### config.mk
export PLATFORM = asap7
export DESIGN_NAME = stage_mem_lsu
export DESIGN_NICKNAME = d
export VERILOG_FILES = /design/src/rtl/stage_mem_pkg.sv /design/src/rtl/stage_mem_lsu_align.sv /design/src/rtl/stage_mem_lsu.sv
export SDC_FILE = /design/constraint.sdc
export NUM_CORES = 1
export LEC_CHECK = 0
export BUFFER_PORTS_ARGS = -buffer_cell BUFx2_ASAP7_75t_R
export CAP_MARGIN = 5
export CORE_ASPECT_RATIO = 0.7
export CORE_MARGIN = 2.5
export CORE_UTILIZATION = 54
export CORNER = TC
export DETAILED_ROUTE_END_ITERATION = 6
export PLACE_DENSITY = 0.78
export SYNTH_ARGS = -nofsm -noshare
export SYNTH_HDL_FRONTEND = slang
export SYNTH_SLANG_ARGS = --single-unit
### constraint.sdc
# times in ps, capacitances in fF
create_clock -name clk_i -period 335 [get_ports clk_i]
set_clock_uncertainty 15 [all_clocks]
set_input_delay 33.5 -clock clk_i [delete_from_list [all_inputs] [get_ports clk_i]]
set_output_delay 33.5 -clock clk_i [all_outputs]
set_load 1 [all_outputs]
### src/rtl/stage_mem_pkg.sv
// Shared encodings for the MEM stage: memory op, access size, WB select and LSU FSM state.
package stage_mem_pkg;

    localparam logic [1:0] MEM_NONE  = 2'b00;
    localparam logic [1:0] MEM_LOAD  = 2'b01;
    localparam logic [1:0] MEM_STORE = 2'b10;

    localparam logic [1:0] SZ_B = 2'b00;
    localparam logic [1:0] SZ_H = 2'b01;
    localparam logic [1:0] SZ_W = 2'b10;

    localparam logic RD_SEL_DMEM = 1'b0;
    localparam logic RD_SEL_ALU  = 1'b1;

    typedef enum logic {
        ST_IDLE = 1'b0,
        ST_WAIT = 1'b1
    } lsu_state_e;

endpackage

### src/rtl/stage_mem_lsu_align.sv
// Byte-lane helper: store byte enables / lane replication and misalign detect for the
// request side, right-shift and sign/zero extension for the (latched) load side.
module lsu_align
    import stage_mem_pkg::*;
#(
    parameter int unsigned XLEN = 32
) (
    input  logic [1:0]      size_i,
    input  logic [1:0]      off_i,
    input  logic [XLEN-1:0] sd_i,
    output logic [3:0]      be_o,
    output logic [XLEN-1:0] wdata_o,
    output logic            misalign_o,
    input  logic [1:0]      ld_size_i,
    input  logic [1:0]      ld_off_i,
    input  logic            ld_uns_i,
    input  logic [XLEN-1:0] rdata_i,
    output logic [XLEN-1:0] ld_data_o
);

    logic [XLEN-1:0] raw;

    always_comb begin
        be_o       = 4'b1111;
        wdata_o    = sd_i;
        misalign_o = (off_i != 2'b00);
        case (size_i)
            SZ_B: begin
                be_o       = 4'b0001 << off_i;
                wdata_o    = {4{sd_i[7:0]}};
                misalign_o = 1'b0;
            end
            SZ_H: begin
                be_o       = 4'b0011 << {off_i[1], 1'b0};
                wdata_o    = {2{sd_i[15:0]}};
                misalign_o = off_i[0];
            end
            default: ;
        endcase
    end

    always_comb begin
        raw       = rdata_i >> {ld_off_i, 3'b000};
        ld_data_o = raw;
        case (ld_size_i)
            SZ_B:    ld_data_o = {{(XLEN-8){~ld_uns_i & raw[7]}}, raw[7:0]};
            SZ_H:    ld_data_o = {{(XLEN-16){~ld_uns_i & raw[15]}}, raw[15:0]};
            default: ;
        endcase
    end

endmodule

### src/rtl/stage_mem_lsu.sv
// MEM stage with MEM/WB register: issues loads/stores on a req/ack port, stalls upstream until
// the access completes or times out, and registers aligned load data toward WB.
module stage_mem_lsu
    import stage_mem_pkg::*;
#(
    parameter int unsigned XLEN        = 32,
    parameter int unsigned REG_AW      = 5,
    parameter int unsigned TIMEOUT_CYC = 255
) (
    input  logic              clk_i,
    input  logic              rst_n_i,
    input  logic              valid_i,
    input  logic              flush_i,
    input  logic [1:0]        mem_op_i,
    input  logic [1:0]        mem_size_i,
    input  logic              mem_uns_i,
    input  logic [XLEN-1:0]   alu_result_i,
    input  logic [XLEN-1:0]   store_data_i,
    input  logic [REG_AW-1:0] rd_waddr_i,
    input  logic              rd_wena_i,
    input  logic              rd_sel_i,
    output logic              stall_o,
    output logic              dmem_req_o,
    output logic              dmem_we_o,
    output logic [XLEN-1:0]   dmem_addr_o,
    output logic [3:0]        dmem_be_o,
    output logic [XLEN-1:0]   dmem_wdata_o,
    input  logic              dmem_ack_i,
    input  logic [XLEN-1:0]   dmem_rdata_i,
    output logic [REG_AW-1:0] rd_waddr_o,
    output logic              rd_wena_o,
    output logic              rd_sel_o,
    output logic [XLEN-1:0]   alu_result_o,
    output logic [XLEN-1:0]   dmem_data_o,
    output logic              misalign_o,
    output logic              bus_err_o
);

    localparam int unsigned CW = (TIMEOUT_CYC > 1) ? $clog2(TIMEOUT_CYC + 1) : 1;
    localparam logic [CW-1:0] TO_LAST = CW'((TIMEOUT_CYC == 0) ? 0 : TIMEOUT_CYC - 1);

    lsu_state_e        state_q;
    logic [CW-1:0]     cnt_q;
    logic              kill_q;
    logic              req_q, we_q, uns_q;
    logic [XLEN-1:0]   addr_q, wdata_q;
    logic [3:0]        be_q;
    logic [1:0]        size_q, off_q;
    logic [REG_AW-1:0] lat_waddr_q;
    logic              lat_wena_q, lat_sel_q;
    logic [XLEN-1:0]   lat_alu_q;
    logic [REG_AW-1:0] rd_waddr_q;
    logic              rd_wena_q, rd_sel_q, misalign_q, bus_err_q;
    logic [XLEN-1:0]   alu_q, data_q;

    logic [3:0]        be_c;
    logic [XLEN-1:0]   wdata_c, ld_data_c;
    logic              misal_c, is_mem, issue, timeout_hit;

    lsu_align #(.XLEN(XLEN)) u_align (
        .size_i     (mem_size_i),
        .off_i      (alu_result_i[1:0]),
        .sd_i       (store_data_i),
        .be_o       (be_c),
        .wdata_o    (wdata_c),
        .misalign_o (misal_c),
        .ld_size_i  (size_q),
        .ld_off_i   (off_q),
        .ld_uns_i   (uns_q),
        .rdata_i    (dmem_rdata_i),
        .ld_data_o  (ld_data_c)
    );

    assign is_mem      = (mem_op_i == MEM_LOAD) || (mem_op_i == MEM_STORE);
    assign issue       = valid_i && is_mem && !misal_c && !flush_i;
    assign timeout_hit = (TIMEOUT_CYC != 0) && (cnt_q == TO_LAST);
    // A timing-out access releases upstream in the same cycle, just like an ack.
    assign stall_o     = (state_q == ST_IDLE) ? issue : !(dmem_ack_i || timeout_hit);

    always_ff @(posedge clk_i) begin
        if (!rst_n_i) begin
            state_q     <= ST_IDLE;
            cnt_q       <= '0;
            kill_q      <= 1'b0;
            req_q       <= 1'b0;
            we_q        <= 1'b0;
            uns_q       <= 1'b0;
            addr_q      <= '0;
            wdata_q     <= '0;
            be_q        <= '0;
            size_q      <= SZ_B;
            off_q       <= '0;
            lat_waddr_q <= '0;
            lat_wena_q  <= 1'b0;
            lat_sel_q   <= RD_SEL_DMEM;
            lat_alu_q   <= '0;
            rd_waddr_q  <= '0;
            rd_wena_q   <= 1'b0;
            rd_sel_q    <= RD_SEL_DMEM;
            alu_q       <= '0;
            data_q      <= '0;
            misalign_q  <= 1'b0;
            bus_err_q   <= 1'b0;
        end else begin
            misalign_q <= 1'b0;
            bus_err_q  <= 1'b0;
            case (state_q)
                ST_IDLE: begin
                    rd_wena_q <= 1'b0;
                    if (issue) begin
                        state_q     <= ST_WAIT;
                        req_q       <= 1'b1;
                        cnt_q       <= '0;
                        kill_q      <= 1'b0;
                        addr_q      <= {alu_result_i[XLEN-1:2], 2'b00};
                        off_q       <= alu_result_i[1:0];
                        we_q        <= (mem_op_i == MEM_STORE);
                        be_q        <= be_c;
                        wdata_q     <= wdata_c;
                        size_q      <= mem_size_i;
                        uns_q       <= mem_uns_i;
                        lat_waddr_q <= rd_waddr_i;
                        lat_wena_q  <= rd_wena_i;
                        lat_sel_q   <= rd_sel_i;
                        lat_alu_q   <= alu_result_i;
                    end else if (valid_i && !flush_i && !is_mem) begin
                        rd_waddr_q <= rd_waddr_i;
                        rd_wena_q  <= rd_wena_i;
                        rd_sel_q   <= rd_sel_i;
                        alu_q      <= alu_result_i;
                        data_q     <= '0;
                    end else begin
                        misalign_q <= valid_i && !flush_i && is_mem && misal_c;
                    end
                end
                ST_WAIT: begin
                    if (dmem_ack_i) begin
                        state_q    <= ST_IDLE;
                        req_q      <= 1'b0;
                        rd_waddr_q <= lat_waddr_q;
                        rd_wena_q  <= lat_wena_q && !kill_q && !flush_i;
                        rd_sel_q   <= lat_sel_q;
                        alu_q      <= lat_alu_q;
                        data_q     <= we_q ? '0 : ld_data_c;
                    end else if (timeout_hit) begin
                        state_q   <= ST_IDLE;
                        req_q     <= 1'b0;
                        rd_wena_q <= 1'b0;
                        bus_err_q <= 1'b1;
                    end else begin
                        cnt_q     <= cnt_q + 1'b1;
                        kill_q    <= kill_q || flush_i;
                        rd_wena_q <= 1'b0;
                    end
                end
                default: state_q <= ST_IDLE;
            endcase
        end
    end

    assign dmem_req_o   = req_q;
    assign dmem_we_o    = we_q;
    assign dmem_addr_o  = addr_q;
    assign dmem_be_o    = be_q;
    assign dmem_wdata_o = wdata_q;
    assign rd_waddr_o   = rd_waddr_q;
    assign rd_wena_o    = rd_wena_q;
    assign rd_sel_o     = rd_sel_q;
    assign alu_result_o = alu_q;
    assign dmem_data_o  = data_q;
    assign misalign_o   = misalign_q;
    assign bus_err_o    = bus_err_q;

endmodule

==> results of run 1 <==
power groups by stage:
stage               Combinational [W]  Clock, W  Sequential, W
finish                       0.000266  0.000629       0.000619
detailed placement           0.000224         0       0.000639
global route                 0.000279  0.000648       0.000619
CTS                          0.000261  0.000632       0.000619
global placement             0.000222         0       0.000639
floorplan                    0.000165         0       0.000638
final timing paths:
| check | end | slack [ps] | depth (start not counted) | startpoint |
|---|---|---|---|---|
| worst max-delay path | stall_o | -6 | 5 | cnt_q[2]$_SDFFE_PN0P_ |
| worst min-delay path | lat_waddr_q[4]$_SDFFE_PN0P_ | 4 | 4 | rd_waddr_i[4] |
| worst max register to register | dmem_data_o[24]$_SDFFE_PN0P_ | 15 | 6 | off_q[0]$_SDFFE_PN0P_ |
| worst min register to register | dmem_data_o[9]$_SDFFE_PN0P_ | 52 | 2 | dmem_data_o[9]$_SDFFE_PN0P_ |
synthesized netlist by cell type:
cell | instances | area (µm²)
AND5x2 | 1 | 0.292
DFFHQNx1 | 163 | 47.5
OR4x1 | 2 | 0.204
OA211x2 | 127 | 14.8
AO211x2 | 2 | 0.467
INVx1 | 160 | 7.00
AOI21x1 | 1 | 0.117
BUFx6f | 2 | 0.292
AOI22x1 | 1 | 0.146
AND5x1 | 2 | 0.233
AO21x2 | 11 | 1.12
OR5x2 | 1 | 0.131
AO221x1 | 8 | 1.17
OAI21x1 | 3 | 0.350
NAND2x1 | 50 | 4.37
OR2x2 | 6 | 0.525
TIELOx1 | 1 | 0.0437
AO21x1 | 130 | 11.4
BUFx2 | 98 | 7.14
AND2x2 | 109 | 9.54
NOR2x1 | 2 | 0.175
AND3x1 | 11 | 0.962
XOR2x2 | 2 | 0.321
AO32x1 | 20 | 2.33
AO222x2 | 4 | 0.700
AO22x1 | 8 | 1.05
INVx3 | 1 | 0.0729
OA21x2 | 50 | 5.10
BUFx3 | 7 | 0.612
AND2x4 | 1 | 0.146
OR3x1 | 2 | 0.175
NOR3x1 | 1 | 0.160
AND4x1 | 5 | 0.510
XNOR2x2 | 1 | 0.160
layout make-up:
type | count | area (µm²)
fill | 1078 | 57.8
multi-input combinational | 561 | 56.7
sequential | 163 | 47.6
timing repair buffer | 484 | 36.5
inverter | 161 | 7.09
clock buffer | 24 | 5.83
tap | 90 | 2.62
clock inverter | 7 | 0.977
tie | 2 | 0.0875
sequential cells by signal, summed over array words and instances, names as in the netlist, 2 cells and up:
name,flops
rd_waddr_o,5
lat_waddr_q,5
size_q,2
dmem_data_o,32
lat_alu_q,31
cnt_q,8
alu_result_o,32
dmem_wdata_o,32
dmem_be_o,4
layer usage:
metal  track usage, %  vias to the layer above  part of all wire [%]
M7                  0                        -                     0
M3               18.8                      832                    43
M6                  0                        0                     0
M4               5.18                      209                    14
M2               21.9                     5526                    35
M5               4.45                        0                   7.7
M1                  -                     4123                     -
worst max-delay path: stages, from the launching register on:
cell	delay, ps
DFFHQNx1	55
OR3x1	35
OR5x2	61
AOI22x1	20
INVx1	16
BUFx3	21
layout by cell type, fill, tap and decap left out, types with 3 or more instances in the layout:
master,Yosys,layout
DFFHQNx1,163,160
OR2x2,6,6
OA211x2,127,127
AO21x1,130,130
AO21x2,11,11
INVx1,160,159
AO222x2,4,4
AO22x1,8,8
OA21x2,50,50
AND4x1,5,5
BUFx3,7,23
BUFx6f,2,4
BUFx24,0,5
BUFx10,0,21
BUFx2,98,453
AO221x1,8,8
AO32x1,20,20
OAI21x1,3,3
DFFHQNx2,0,3
NAND2x1,50,50
AND2x2,109,108
AND3x1,11,11
logic make-up (layout without fill, tap and decap cells):
| family | count (synthesis) | in the layout | share of synthesized area [%] |
|---|---|---|---|
| compound gates | 365 | 365 | 32.5 |
| buf+inv | 268 | 676 | 12.7 |
| simple gates | 193 | 193 | 14.6 |
| flops | 163 | 163 | 39.8 |
| xor+xnor | 3 | 3 | 0.403 |
| other cells | 1 | 2 | 0.0367 |
stage by stage:
step / area [µm²] / TNS (ps) / worst slack, ps
after floorplan: 119 / 0 / 57.1
after global placement: 135 / 0 / 35.6
after detailed placement: 135 / 0 / 30.7
after CTS: 156 / -5.21 / -5.21
after global routing: 157 / -19.6 / -19.6
final: 157 / -6.29 / -6.29
repair_timing:
| action | CTS | global route |
|---|---|---|
| hold buffers | 179 | 21 |
| gates resized for setup | 3 | 4 |
| hold endpoints to repair | 141 | 21 |
| cloned | 0 | 0 |
| pin swaps | 3 | 0 |
| setup buffers | 13 | 0 |
| setup endpoints to repair | 1 | 5 |
==> impl_results.md, run 1 <==
* Total power at 0.00151 W
* Worst slew margin at 27.7%
* Sequential fraction of the synthesis area at 39.8%
* Leakage power at 166 nW
* Failing checks: negative setup slack
* Iter 0 DRT Violations at 347
* Period utilization at 102%
* Routed length on M2 at 1210 µm
* Worst skew pair latency at 84 ps
* Final hold slack at 3.50 ps
* Port bufs at 254
* Routed length on M4 at 505 µm
* Critical path data arrival time at 293 ps
* Seq pwr share at 40.9%
* Vias/cell at 7.16
* Sink Count at 163
* DRC at 0
* Combinational power share at 17.6%
* DR vias at 10700
* Layout cell share with drive strength beyond 1 at 59.6%
* NetSw at 0.000372 W
* Syn_area_per_cell at 0.120 µm²
* Synthesis Warnings at 1
* Final Hold Viols at 0
* RSZ-0062 raised after global routing: yes
* Final worst slack at -6.29 ps
* Internal Power at 0.00114 W
* Die area at 397 µm²
* CP Max Fanout at 2
* IO Count at 257
* Peak Freq at 2.93 GHz
* Final setup vio count at 1
* Non-filler instance count after layout at 1492
* Worst Hold Class: input pin to register
* Antenna diodes at 0
* Chip width at 22.8 µm
* Drt wl/cell at 2.35 µm
* Layout area overhead at 31.9%
* M3 Routed Length at 1520 µm
* GR Util All Layers at 10.2%
* VDD IR-drop max at 5.45 mV
* Vias in the first global route at 9691
* Grt total ovfl at 0
* First-pass DRT Iterations at 4
* Maximum Capacitance Violations at 0
* Root Driver: BUFx4
* WP data required at 287 ps
* Row count at 45
* Total core area at 215 µm²
* Post-synth cell types at 34
* CTS buffer count at 17
* Switch share at 24.5%
* Effective utilization at floorplan at 55.5%
* Largest net degree at the start of global routing at 161
* Startpoint Class: register
* Clock transition at the registers of the reported paths at 17 ps
* Cell count after synthesis at 993
* Status: finished, violations left
* CTS tree: built
* Final number of max-transition violations at 0
* Worst-Margin Slew at 231 ps
* Layout Nets at 1503
* Synthesized flop and latch total at 163
* Min Tclk post-route at 341 ps
* Gpl congestion at 0.579
* First-pass GRT wire length at 5200 µm
* Cell area power density at 9620 nW/µm²
* Hpwl dp at 2390 µm
* CP Capture Type: output port
* CP Class: register to output port
* Post-Syn Area at 119 µm²
* Post-Place Cells at 1249
* Routed WL at 3510 µm
* Routed Antenna Nets at 0
* Clock Power Share at 41.5%
* Die Y at 17.4 µm
* Final core utilization at 73.1%
* CTS H-tree lvls at 4
* Clock Path Buffers at 2
Note: power is estimated with default switching activity, not from simulation.
==> inputs of run 2 (changes only) <==
--- a/config.mk
+++ b/config.mk
@@ -5,7 +5,7 @@
 export SDC_FILE = /design/constraint.sdc
 export NUM_CORES = 1
 export LEC_CHECK = 0
-export BUFFER_PORTS_ARGS = -buffer_cell BUFx2_ASAP7_75t_R
+export BUFFER_PORTS_ARGS = -buffer_cell BUFx4_ASAP7_75t_R
 export CAP_MARGIN = 5
 export CORE_ASPECT_RATIO = 0.7
 export CORE_MARGIN = 2.5
==> run 2 against run 1 <==
The run still ends with negative setup slack unresolved. Core utilization increased by 1.0 points. Non-clock buffer count decreased by 67. Global-route usage about the same. Sequential power about the same. Critical path type unchanged. Highest routed layer unchanged.
==> impl_results.md, run 2 (same netlist as run 1, synthesis figures left out) <==
* Status: finished, violations left
* Failing checks: negative setup slack
* Layout Nets at 1436 (-4.5%)
* Maximum Capacitance Violations at 0 (unchanged)
* CP startpoint: state_q$_SDFF_PN0_
* Slowest-stage cell, CP: DFFHQNx2
* Root Driver: BUFx4
* Vias in the first global route at 9522 (-1.7%)
* Critical register-to-register path startpoint: off_q[0]$_SDFFE_PN0P_
* Worst-Margin Slew at 281 ps (+49.9 ps)
* Worst Hold Class: input pin to register
* Final worst slack at -25.2 ps (-18.9 ps)
* Die Y at 17.4 µm (unchanged)
* Row count at 45 (unchanged)
* Most common cell after layout, fill and taps aside: BUFx4
* Cell area power density at 9460 nW/µm² (-1.7%)
* Largest net degree at the start of global routing at 161 (unchanged)
* GR Util All Layers at 10.2% (about the same)
* Routed Antenna Nets at 0 (unchanged)
* Final setup vio count at 1 (unchanged)
* Peak Freq at 2.78 GHz (-5.3%)
* Buf/Inv on CP at 3 (+1)
* Final Hold Viols at 0 (unchanged)
* Final number of max-transition violations at 0 (unchanged)
* Leakage power at 176 nW (+6.3%)
* Drt wl/cell at 2.43 µm (+3.3%)
* Non-filler instance count after layout at 1426 (-4.4%)
* Gpl congestion at 0.579 (-0.14%)
* CTS tree: built
* Antenna diodes at 0 (unchanged)
* WP data required at 287 ps (about the same)
* Total core area at 215 µm² (unchanged)
* Multi-input combinational cell area at 56.7 µm² (about the same)
* Vias/cell at 7.20 (+0.51%)
* Setup slack, reg-to-reg at 25 ps (+11 ps)
* CP Capture Type: output port
* FF/Latch Area at 47.5 µm² (about the same)
* Combinational power share at 18.4% (+0.8 points)
* VDD IR-drop max at 4.02 mV (-26%)
* Sink Count at 163 (unchanged)
* Layout area overhead at 33.7%
* Chip width at 22.8 µm (unchanged)
* IO Count at 257 (unchanged)
* Hold path startpoint: alu_result_i[25]
* Seq pwr share at 41.0% (about the same)
* Clock Path Buffers at 2 (unchanged)
* Final hold slack at 6.25 ps (+2.75 ps)
* DRC at 0 (unchanged)
* CP Max Fanout at 50 (+48)
* Routed length on M2 at 1240 µm (+2.6%)
* Worst skew pair latency at 85 ps (about the same)
* Most frequent cells in the layout: BUFx4 (254), DFFHQNx1 (162), INVx1 (159), BUFx2 (138), AO21x1 (130)
* CP Class: register to output port
* Critical path data arrival time at 312 ps (+19 ps)
* Grt total ovfl at 0 (unchanged)
* Min Tclk post-route at 360 ps (+18.9 ps)
* Worst slew margin at 12.1% (-16 points)
* M3 Routed Length at 1460 µm (-3.8%)
* Startpoint Class: register
* Sum of negative setup slack at -25.2 ps (-18.9 ps)
* First-pass GRT wire length at 5190 µm (-0.35%)
* Switch share at 24.6% (about the same)
* NetSw at 0.000371 W (-0.28%)
* Internal Power at 0.00114 W (-0.39%)
* Port bufs at 254 (unchanged)
* Iter 0 DRT Violations at 311 (-10%)
* Fillers at 1147 (+6.4%)
* Post-Place Cells at 1250 (+0.080%)
* Clock transition at the registers of the reported paths at 19 ps (+2 ps)
* Routed WL at 3460 µm (-1.2%)
* Hpwl dp at 2440 µm (+2.3%)
* Clock Power Share at 40.6% (-0.9 points)
* Largest delay share family, worst path: buffers and inverters
* Post-place setup slack at 31.5 ps (+0.805 ps)
* Die area at 397 µm² (unchanged)
* Effective utilization at floorplan at 55.5% (unchanged)
* CTS buffer count at 17 (unchanged)
* Crit path cell chain: AND4x2 -> BUFx16f -> AOI22x1 -> INVx1 -> BUFx4f
* CTS H-tree lvls at 4 (unchanged)
* Layout cell share with drive strength beyond 1 at 57.5% (-2.1 points)
* Max incr delay on CP at 58 ps (-2 ps)
* Routed length on M4 at 481 µm (-4.8%)
* DR vias at 10300 (-3.9%)
* RSZ-0062 raised after global routing: yes
* First-pass DRT Iterations at 4 (unchanged)
* Period utilization at 108% (+5.7 points)
[run 2: changes by cell type in the layout (fill, tap and decap cells not counted), moves of 3 or more]
cell and change:
BUFx2 -315, BUFx4 +253, BUFx10 -4, BUFx3 -3
[run 2: final timing paths]
check / to / cells after the start
max: stall_o / 5
min: lat_alu_q[25]$_SDFFE_PN0P_ / 4
max reg2reg: dmem_data_o[28]$_SDFFE_PN0P_ / 5
min reg2reg: dmem_data_o[12]$_SDFFE_PN0P_ / 2
[run 2: tightest hold or removal path: cells and delay by family]
kind | cells | cell delay (ps)
buffers and inverters | 3 | 57
AO/OA/AOI/OAI | 1 | 29
[run 2: repair_timing]
action	4_1_cts	5_1_grt
resized for setup	2	3
pin swaps	3	3
cloned	0	0
hold buffers	134	3
setup buffers	3	4
setup endpoints to repair	1	1
hold endpoints to repair	125	3
[run 2: through the flow]
step                      total power [W]  util, %  cell area, µm²
final                             0.00151     74.1             160
after CTS                         0.00151     73.8             159
after detailed placement         0.000887     66.0             142
after global routing              0.00154     74.1             160
after floorplan                  0.000803        -             119
after global placement           0.000886     66.0             142
[run 2: area by class of cell]
type / count / share of cell area (%)
timing repair buffer: 417 / 24.3
multi-input combinational: 561 / 35.5
tap: 90 / 1.64
inverter: 161 / 4.44
sequential: 163 / 29.8
clock inverter: 7 / 0.749
tie: 2 / 0.0548
clock buffer: 25 / 3.53
[run 2: routing by layer]
metal	GRT usage, %	vias up	share of wire, %
M1	-	3990	-
M2	21.8	5365	36
M3	18.0	728	42
M4	5.70	186	14
M5	4.93	0	8.0
M6	0	0	0
M7	0	-	0
[run 2: power by group through the flow]
stage	clock network, W	logic [W]	registers (W)
floorplan	0	0.000165	0.000638
global placement	0	0.000247	0.000639
detailed placement	0	0.000248	0.000639
CTS	0.000614	0.000276	0.000619
global route	0.000632	0.000290	0.000619
finish	0.000613	0.000277	0.000619
==> inputs of run 3 (changes only) <==
--- a/config.mk
+++ b/config.mk
@@ -7,9 +7,11 @@
 export LEC_CHECK = 0
 export BUFFER_PORTS_ARGS = -buffer_cell BUFx4_ASAP7_75t_R
 export CAP_MARGIN = 5
+export CELL_PAD_IN_SITES_DETAIL_PLACEMENT = 1
+export CELL_PAD_IN_SITES_GLOBAL_PLACEMENT = 1
 export CORE_ASPECT_RATIO = 0.7
 export CORE_MARGIN = 2.5
-export CORE_UTILIZATION = 54
+export CORE_UTILIZATION = 41
 export CORNER = TC
 export DETAILED_ROUTE_END_ITERATION = 6
 export PLACE_DENSITY = 0.78
==> run 3 against run 2 <==
The flow still finishes with violations (negative setup slack). Power down 1.2%. Flip-flop and latch count unchanged. Routed wire length up 12%. Sequential share of layout area down 0.079 points. Worst setup slack better by 16 ps. Cell area up 0.27%. Core utilization down 18 points. Sequential power about the same. Via count up 1.4%. Non-clock buffer count up 8. Critical endpoint unchanged. Largest cell class unchanged.
==> impl_results.md, run 3 (same netlist as run 1, synthesis figures left out) <==
* Status: finished, violations left
* Failing checks: negative setup slack
* RSZ-0062 raised after global routing: yes
* Die area at 489 µm² (+23%)
* Vias in the first global route at 9640 (+1.2%)
* FF/Latch Area at 47.5 µm² (unchanged)
* M3 Use GR at 16.8% (-1.2 points)
* Routed Antenna Nets at 0 (unchanged)
* Port bufs at 254 (unchanged)
* Sink Count at 163 (unchanged)
* Final number of max-transition violations at 0 (unchanged)
* CP Capture Type: output port
* Final worst slack at -9.45 ps (+15.8 ps)
* Crit path cell chain: OR3x1 -> OR5x2 -> AOI22x1 -> INVx2 -> BUFx6f
* Maximum Capacitance Violations at 0 (unchanged)
* Die Y at 19.3 µm (+11%)
* Hpwl dp at 2750 µm (+13%)
* Total power at 0.00149 W (-1.2%)
* Worst Hold Class: input pin to register
* Setup slack, reg-to-reg at 13 ps (-12 ps)
* Post-place instance area at 143 µm² (+0.60%)
* Row count at 52 (+16%)
* Root Driver: BUFx4
* Sum of negative setup slack at -9.45 ps (+15.8 ps)
* First-pass DRT Iterations at 4 (unchanged)
* CTS H-tree lvls at 4 (unchanged)
* M2 usage at 20.0% (-1.9 points)
* Critical register-to-register path startpoint: state_q$_SDFF_PN0_
* Most common cell after layout, fill and taps aside: BUFx4
* Final Hold Viols at 0 (unchanged)
* Drt wl/cell at 2.67 µm (+10%)
* First-pass GRT wire length at 5640 µm (+8.8%)
* Gpl congestion at 0.548 (-5.2%)
* Cell area power density at 9320 nW/µm² (-1.4%)
* Final setup vio count at 1 (unchanged)
* Layout cell share with drive strength beyond 1 at 57.7% (+0.25 points)
* Grt peak-use layer: M2
* Layout area overhead at 34.1%
* GR Util All Layers at 9.25% (-0.98 points)
* Startpoint Class: register
* Period utilization at 103% (-4.7 points)
* Layout Nets at 1444 (+0.56%)
* Slowest-stage cell, CP: OR5x2
* Worst hold path cell count at 4 (unchanged)
* Largest net degree at the start of global routing at 161 (unchanged)
* Worst-Margin Slew at 201 ps (-80.3 ps)
* Critical path data arrival time at 296 ps (-16 ps)
* Clock Path Buffers at 2 (unchanged)
* R2R depth at 7 (+2)
* VDD IR-drop max at 4.75 mV (+18%)
* CP Class: register to output port
* Total core area at 285 µm² (+32%)
* WHS Endpoint: dmem_data_o[28]$_SDFFE_PN0P_
* Most frequent cells in the layout: BUFx4 (254), DFFHQNx1 (162), INVx1 (158), BUFx2 (141), AO21x1 (130)
* Leakage power at 177 nW (+0.46%)
* Chip width at 25.4 µm (+12%)
* Grt total ovfl at 0 (unchanged)
* Routed WL at 3870 µm (+12%)
* CTS buffer count at 17 (unchanged)
* Vias/cell at 7.19 (-0.12%)
* Routing usage on M4 at 5.04% (-0.66 points)
* Hold path startpoint: dmem_rdata_i[28]
* Fillers at 2082 (+82%)
* Clock transition at the registers of the reported paths at 18 ps (about the same)
* Multi-input combinational cell area at 56.6 µm² (about the same)
* DRC at 0 (unchanged)
* Min Tclk post-route at 344 ps (-15.8 ps)
* Worst skew pair latency at 86 ps (about the same)
* Post-Layout Inst Area at 160 µm² (+0.27%)
* Antenna diodes at 0 (unchanged)
* Peak Freq at 2.90 GHz (+4.6%)
* Max incr delay on CP at 61 ps (+3 ps)
* WP data required at 287 ps (about the same)
* Worst slew margin at 37.2% (+25 points)
* IO Count at 257 (unchanged)
* CP Max Fanout at 2 (-96%)
* CTS tree: built
* Reg2reg end: dmem_we_o$_SDFFE_PN0P_
* DR vias at 10400 (+1.4%)
* Effective utilization at floorplan at 41.9% (-14 points)
* Iter 0 DRT Violations at 250 (-20%)
## run 3: worst max path at each step
stage | startpoint | to | slack, ps | cells past startpoint
detailed placement | off_q[0]$_SDFFE_PN0P_ | dmem_data_o[28]$_SDFFE_PN0P_ | 26 | 5
CTS | cnt_q[2]$_SDFFE_PN0P_ | stall_o | -23 | 5
finish | cnt_q[2]$_SDFFE_PN0P_ | stall_o | -9 | 5
global route | cnt_q[2]$_SDFFE_PN0P_ | stall_o | -23 | 5
global placement | off_q[0]$_SDFFE_PN0P_ | dmem_data_o[24]$_SDFFE_PN0P_ | 30 | 5
floorplan | state_q$_SDFF_PN0_ | cnt_q[7]$_SDFFE_PN0P_ | 57 | 6
## run 3: final cells by class
type,count,share of cell area [%]
tie cells,2,0.0547
clock inverters,6,0.346
inverters,161,4.44
flip-flops and latches,163,29.7
clock buffers,26,3.47
well taps,104,1.90
multi-input cells,561,35.4
repair buffers,425,24.7
## run 3: critical path, delay by kind of cell, from the launching register on
kind                   cells  cell delay (ps)
AO/OA/AOI/OAI              1               24
buffers and inverters      2               32
AND/OR/NAND/NOR            2               97
flip-flops                 1               55
## run 3: what timing repair did
item                                    in CTS  in global routing
endpoints found under the setup margin       1                  1
endpoints found under the hold margin      133                  2
pin swaps                                    3                  3
hold buffers                               139                  2
gates resized for setup                      1                  3
setup buffers                                5                  3
## run 3: per-layer routing
metal / routed length (µm) / up-vias
M4: 453 / 207
M6: 0 / 0
M5: 268 / 0
M2: 1470 / 5567
M7: 0 / -
M1: - / 4006
M3: 1680 / 635
## run 3: through the flow
step           instances  setup WS [ps]  util, %  hold WS (ps)
3_5_place_dp        1267           25.9     50.1          52.3
4_1_cts             1443          -23.0     56.0          1.19
5_1_grt             1448          -22.7     56.1         0.445
3_3_place_gp        1267           30.0     50.1          51.1
6_report            1448          -9.45     56.1          5.39
2_1_floorplan        994           57.1        -          34.5
## run 3: power by group
group	total, W	internal, W	switching [W]
Combinational	0.000282	0.000163	0.000120
Clock	0.000590	0.000353	0.000237
Sequential	0.000619	0.000610	0.00000975
Total	0.00149	0.00113	0.000366
